===== config.mk =====
export PLATFORM = ihp-sg13g2
export DESIGN_NAME = fetch_bus_arbiter
export DESIGN_NICKNAME = d
export VERILOG_FILES = /design/src/rtl/fetch_bus_arbiter.sv
export SDC_FILE = /design/constraint.sdc
export NUM_CORES = 1
export LEC_CHECK = 0
export BUFFER_PORTS_ARGS = -buffer_cell sg13g2_buf_1
export CORE_MARGIN = 22
export CORE_UTILIZATION = 51
export CTS_BUF_LIST = sg13g2_buf_16
export CTS_CLUSTER_DIAMETER = 200
export CTS_CLUSTER_SIZE = 5
export DETAILED_ROUTE_END_ITERATION = 6
export GPL_TIMING_DRIVEN = 0
export PLACE_DENSITY = 0.87
export SLEW_MARGIN = 40
export SYNTH_ARGS = -nofsm -noshare
export SYNTH_HDL_FRONTEND = slang
export SYNTH_SLANG_ARGS = --single-unit

===== constraint.sdc =====
create_clock -name clk -period 2.14 [get_ports clk]
set_clock_uncertainty 0.2 [all_clocks]
set_input_delay 0.321 -clock clk [delete_from_list [all_inputs] [get_ports clk]]
set_output_delay 0.321 -clock clk [all_outputs]
set_load 0.1 [all_outputs]

===== src/rtl/fetch_bus_arbiter.sv =====
// Two-requester TileLink-UL arbiter: icache (0) and dcache (1) share one core-side port.
// One transaction in flight, grant locked from A issue to D response, round-robin on
// contention, and a response timeout that completes the stalled requester with denied.
module fetch_bus_arbiter #(
  parameter int unsigned ADDR_W  = 64,
  parameter int unsigned DATA_W  = 64,
  parameter int unsigned TIMEOUT = 1024
) (
  input  logic                clk,
  input  logic                rst_n,
  // Requester 0 (icache)
  input  logic                m0_a_valid,
  input  logic [2:0]          m0_a_opcode,
  input  logic [2:0]          m0_a_size,
  input  logic [ADDR_W-1:0]   m0_a_address,
  input  logic [DATA_W/8-1:0] m0_a_mask,
  input  logic [DATA_W-1:0]   m0_a_data,
  output logic                m0_d_valid,
  output logic                m0_d_denied,
  output logic [DATA_W-1:0]   m0_d_data,
  // Requester 1 (dcache)
  input  logic                m1_a_valid,
  input  logic [2:0]          m1_a_opcode,
  input  logic [2:0]          m1_a_size,
  input  logic [ADDR_W-1:0]   m1_a_address,
  input  logic [DATA_W/8-1:0] m1_a_mask,
  input  logic [DATA_W-1:0]   m1_a_data,
  output logic                m1_d_valid,
  output logic                m1_d_denied,
  output logic [DATA_W-1:0]   m1_d_data,
  // Downstream port
  output logic                s_a_valid,
  input  logic                s_a_ready,
  output logic [2:0]          s_a_opcode,
  output logic [2:0]          s_a_size,
  output logic [ADDR_W-1:0]   s_a_address,
  output logic [DATA_W/8-1:0] s_a_mask,
  output logic [DATA_W-1:0]   s_a_data,
  output logic [3:0]          s_a_source,
  input  logic                s_d_valid,
  output logic                s_d_ready,
  input  logic [3:0]          s_d_source,
  input  logic                s_d_denied,
  input  logic [DATA_W-1:0]   s_d_data,
  // Status
  output logic [1:0]          grant,
  output logic                busy
);

  localparam int unsigned MASK_W = DATA_W / 8;
  localparam int unsigned CNT_W  = $clog2(TIMEOUT);
  localparam logic [CNT_W-1:0] CntLast = CNT_W'(TIMEOUT - 1);

  typedef enum logic [1:0] {StIdle, StIssue, StWait, StDone} state_e;

  state_e              state_q, state_d;
  logic                ptr_q, ptr_d;       // requester favoured on contention
  logic                owner_q, owner_d;   // index of the granted requester
  logic [1:0]          grant_q, grant_d;
  logic                a_valid_q, a_valid_d;
  logic [2:0]          opcode_q, opcode_d;
  logic [2:0]          size_q, size_d;
  logic [ADDR_W-1:0]   addr_q, addr_d;
  logic [MASK_W-1:0]   mask_q, mask_d;
  logic [DATA_W-1:0]   wdata_q, wdata_d;
  logic [CNT_W-1:0]    cnt_q, cnt_d;
  logic [1:0]          dv_q, dv_d;         // per-requester response pulse
  logic                denied_q, denied_d;
  logic [DATA_W-1:0]   rdata_q, rdata_d;
  logic                pick;

  // Only bit 0 of the response source identifies the requester.
  logic unused_src;
  assign unused_src = ^s_d_source[3:1];

  // State and datapath registers.
  always_ff @(posedge clk or negedge rst_n) begin
    if (!rst_n) begin
      state_q   <= StIdle;
      ptr_q     <= 1'b0;
      owner_q   <= 1'b0;
      grant_q   <= 2'b00;
      a_valid_q <= 1'b0;
      opcode_q  <= '0;
      size_q    <= '0;
      addr_q    <= '0;
      mask_q    <= '0;
      wdata_q   <= '0;
      cnt_q     <= '0;
      dv_q      <= 2'b00;
      denied_q  <= 1'b0;
      rdata_q   <= '0;
    end else begin
      state_q   <= state_d;
      ptr_q     <= ptr_d;
      owner_q   <= owner_d;
      grant_q   <= grant_d;
      a_valid_q <= a_valid_d;
      opcode_q  <= opcode_d;
      size_q    <= size_d;
      addr_q    <= addr_d;
      mask_q    <= mask_d;
      wdata_q   <= wdata_d;
      cnt_q     <= cnt_d;
      dv_q      <= dv_d;
      denied_q  <= denied_d;
      rdata_q   <= rdata_d;
    end
  end

  // Arbitration, issue handshake, response/timeout handling.
  always_comb begin
    state_d   = state_q;
    ptr_d     = ptr_q;
    owner_d   = owner_q;
    grant_d   = grant_q;
    a_valid_d = a_valid_q;
    opcode_d  = opcode_q;
    size_d    = size_q;
    addr_d    = addr_q;
    mask_d    = mask_q;
    wdata_d   = wdata_q;
    cnt_d     = cnt_q;
    dv_d      = 2'b00;
    denied_d  = denied_q;
    rdata_d   = rdata_q;
    pick      = (m0_a_valid && m1_a_valid) ? ptr_q : m1_a_valid;

    unique case (state_q)
      StIdle: begin
        if (m0_a_valid || m1_a_valid) begin
          if (m0_a_valid && m1_a_valid) ptr_d = ~ptr_q;
          owner_d   = pick;
          grant_d   = pick ? 2'b10 : 2'b01;
          a_valid_d = 1'b1;
          opcode_d  = pick ? m1_a_opcode  : m0_a_opcode;
          size_d    = pick ? m1_a_size    : m0_a_size;
          addr_d    = pick ? m1_a_address : m0_a_address;
          mask_d    = pick ? m1_a_mask    : m0_a_mask;
          wdata_d   = pick ? m1_a_data    : m0_a_data;
          state_d   = StIssue;
        end
      end
      StIssue: begin
        if (s_a_ready) begin
          a_valid_d = 1'b0;
          cnt_d     = '0;
          state_d   = StWait;
        end
      end
      StWait: begin
        cnt_d = cnt_q + CNT_W'(1);
        // A real response beats a timeout landing in the same cycle.
        if (s_d_valid && (s_d_source[0] == owner_q)) begin
          dv_d[owner_q] = 1'b1;
          rdata_d       = s_d_data;
          denied_d      = s_d_denied;
          grant_d       = 2'b00;
          state_d       = StDone;
        end else if (cnt_q == CntLast) begin
          dv_d[owner_q] = 1'b1;
          rdata_d       = '0;
          denied_d      = 1'b1;
          grant_d       = 2'b00;
          state_d       = StDone;
        end
      end
      StDone: begin
        // Bubble lets the requester drop a_valid before re-arbitration.
        state_d = StIdle;
      end
      default: state_d = StIdle;
    endcase
  end

  assign s_a_valid   = a_valid_q;
  assign s_a_opcode  = opcode_q;
  assign s_a_size    = size_q;
  assign s_a_address = addr_q;
  assign s_a_mask    = mask_q;
  assign s_a_data    = wdata_q;
  assign s_a_source  = {3'b000, owner_q};
  assign s_d_ready   = 1'b1;
  assign grant       = grant_q;
  assign busy        = (state_q != StIdle);

  assign m0_d_valid  = dv_q[0];
  assign m0_d_denied = dv_q[0] & denied_q;
  assign m0_d_data   = dv_q[0] ? rdata_q : '0;
  assign m1_d_valid  = dv_q[1];
  assign m1_d_denied = dv_q[1] & denied_q;
  assign m1_d_data   = dv_q[1] ? rdata_q : '0;

endmodule


==> run summary <==
Synth unique cells = 31
Clock-pin slew on the worst setup and hold paths = 0.02 ns
Critical path fanouts, max = 8
Vias per std cell = 6.14
Fraction of layout cells with a size suffix above 1 = 0.112
Global-route wire length before repair = 98.0 mm
Tapcells = 0
Max-slew violations = 0
ANT nets after route = 0
RePlAce Congestion = 0.657
Commonest non-fill, non-tap cells in the layout = buf_1 (686), mux2_1 (246), dfrbpq_1 (226)
Initial antenna violation count = 0
CP Class = reg -> out
CTS H-tree depth = 3
Core Region = 40700 sq um
Vias after detailed routing = 11445
CP startpoint kind = register
Hold Crit Class = in -> reg
Critical path buffer and inverter count = 5
Final nets = 2222
Tmin final = 2.05 ns
CTS Root Cell = buf_16
Gr usage total = 0.144
Ys Warns = 1
Largest net degree at the start of global routing = 11
Initial Util = 0.519
Fmax = 488 MHz
Hpwl dp = 56.0 mm
Max-fanout violation count = 0
Static Leak = 0.984 uW
# IOs = 642
CP max stage cell = buf_1
Vias in the first global route = 11468
Area of the multi-input gates = 8500 sq um
Compound-Gate Fraction of Synth Area = 0.0362
Post-synthesis cell area = 21100 sq um
Row count = 53
TritonCTS Buffers = 55
Setup violators final = 0
Avg Inst Size Synth = 20.3 sq um
Max_cap viols = 0
Area taken by flip-flops and latches = 11100 sq um
WL final = 70.7 mm
Status = finished, final reports clean
Synth Flop Type = dfrbpq_1
Post-Syn Instances = 1039
Final hold violations = 0
CTS max path bufs = 3
Largest family of logic cells by synthesized area = multiplexers
Post-synthesis sequential area ratio = 0.525
Pwr/cell area = 836 nW/um^2
Area grow syn2layout = 40.4%
Clock Latency Late Sink = 0.26 ns
Port Buffers = 634
Drt pass-1 iters = 5
Area share of and/or/nand/nor cells after synthesis = 0.152
Top cell family by delay on the critical path = buffers and inverters
Residual DRC count = 0
Chip Width = 247 microns
Worst slew pin tran = 0.494 ns
Total Power = 24800 uW
Worst hold slack = 0.0187 ns
Drt initial violations = 971
CP Capture Type = output pin
Most common cell after layout, fill and taps aside = buf_1
Clock sink count = 226
Peak VDD IR = 0.0120 V
Die height = 247 microns
Relative max-transition margin = 0.803
Tcrit/Tclk final = 0.957
CP cell instances = buf_1 -> buf_2 -> buf_1 -> buf_1 -> and2_1 -> buf_1
Xor/xnor share of the synthesized area = 0.00344
Avg WL per Cell = 37.9 microns
CP Data Arrival Time = 1.53 ns
# diodes = 0
Die footprint = 61200 sq um
Critical Path RT = 1.62 ns
Total global routing overflow = 0
Synth Register Bits = 226
CP most frequent cell = buf_1
TritonCTS clock tree = done
Layout filler cell count = 1617
Worst path max stage delay = 0.36 ns
Proportion of synthesized area in mux cells = 0.211
[worst register-to-register path: stages (launching register included)]
cell and delay [ns]:
dfrbpq_1 0.18, buf_8 0.07, buf_1 0.13, nor2_2 0.15
nor2b_2 0.16, buf_8 0.09, buf_4 0.16, buf_16 0.11
buf_4 0.17, buf_16 0.11, buf_2 0.15, mux2_1 0.20
[layout make-up]
| type | count | area share |
|---|---|---|
| multi-input combinational | 716 | 0.287 |
| sequential | 226 | 0.374 |
| inverter | 7 | 0.00129 |
| clock buffer | 57 | 0.0873 |
| buffer | 88 | 0.0499 |
| timing repair buffer | 765 | 0.199 |
| tie | 4 | 0.000980 |
| clock inverter | 2 | 0.000551 |
[metal layers]
layer,global-route usage,wire length [microns],vias to the layer above
Metal5,0,56,-
Metal4,0.00930,3980,8
Metal3,0.227,31400,574
Metal2,0.355,35400,5521
Metal1,-,-,5342
[power breakdown]
group          switching, uW  internal, uW  total [uW]
clock                   1560          3870        5430
combinational           7300          2720       10000
sequential               852          8470        9320
[registers in the layout, indices dropped and copies added (netlist names), 2 cells and up]
register and cells:
rdata_q 64, s_a_size 3, s_a_mask 8, cnt_q 10, s_a_address 64, s_a_data 64, dv_q 2, s_a_opcode 3
grant 2, state_q 2
[kinds of logic after synthesis]
logic type,count (synthesis)
AO/OA/AOI/OAI,82
multiplexers,246
flip-flops,226
other,2
AND/OR/NAND/NOR,383
XOR/XNOR,5
buffers and inverters,95
[through the flow]
stage | std cells | util | setup TNS, ns | area, sq um | setup slack, ns
6_report | 1865 | 0.728 | 0 | 29600 | 0.0928
5_1_grt | 1865 | 0.728 | -0.141 | 29600 | -0.0378
4_1_cts | 1857 | 0.723 | 0 | 29400 | 0.0186
3_5_place_dp | 1779 | 0.651 | -24.43 | 26500 | -0.552
3_3_place_gp | 1675 | 0.632 | -843.43 | 25700 | -3.82
2_1_floorplan | 1041 | - | 0 | 21100 | 0.411
[path summary, 6_finish.rpt]
path	slack (ns)	startpoint	endpoint	depth (start not counted)
worst max register to register	0.14	state_q[1]$_DFFE_PN0P_	s_a_data[46]$_DFFE_PN0P_	11
worst max-delay path	0.09	dv_q[0]$_DFF_PN0_	m0_d_data[37]	6
max in group asynchronous	0.60	rst_n	rdata_q[37]$_DFFE_PN0P_	5
worst min register to register	0.10	cnt_q[9]$_DFFE_PN0P_	cnt_q[9]$_DFFE_PN0P_	1
min in group asynchronous	0.34	rst_n	rdata_q[59]$_DFFE_PN0P_	2
worst min-delay path	0.02	s_d_data[8]	rdata_q[8]$_DFFE_PN0P_	3
[Yosys cell counts (2+ instances only)]
library cell,count,area (sq um)
mux2_1,246,4460
dfrbpq_1,226,11100
nand2_1,172,1250
and2_1,130,1180
o21ai_1,71,644
nand3_1,46,417
buf_1,24,174
buf_8,22,519
buf_2,19,172
buf_4,14,203
buf_16,9,408
nor2_1,9,65.3
inv_1,7,38.1
a21oi_1,6,54.4
nand2b_1,5,45.4
nor3_1,5,45.4
xnor2_1,5,72.6
a21o_1,4,50.8
or3_1,4,50.8
and3_1,2,25.4
nand3b_1,2,25.4
nor2b_2,2,25.4
[what timing repair did]
item	4_1_cts	5_1_grt
pin swaps	0	0
hold buffers	19	2
endpoints found under the hold margin	19	2
setup endpoints to repair	86	87
setup buffers	0	0
resized for setup	16	68
(Power assumes the default switching activity.)
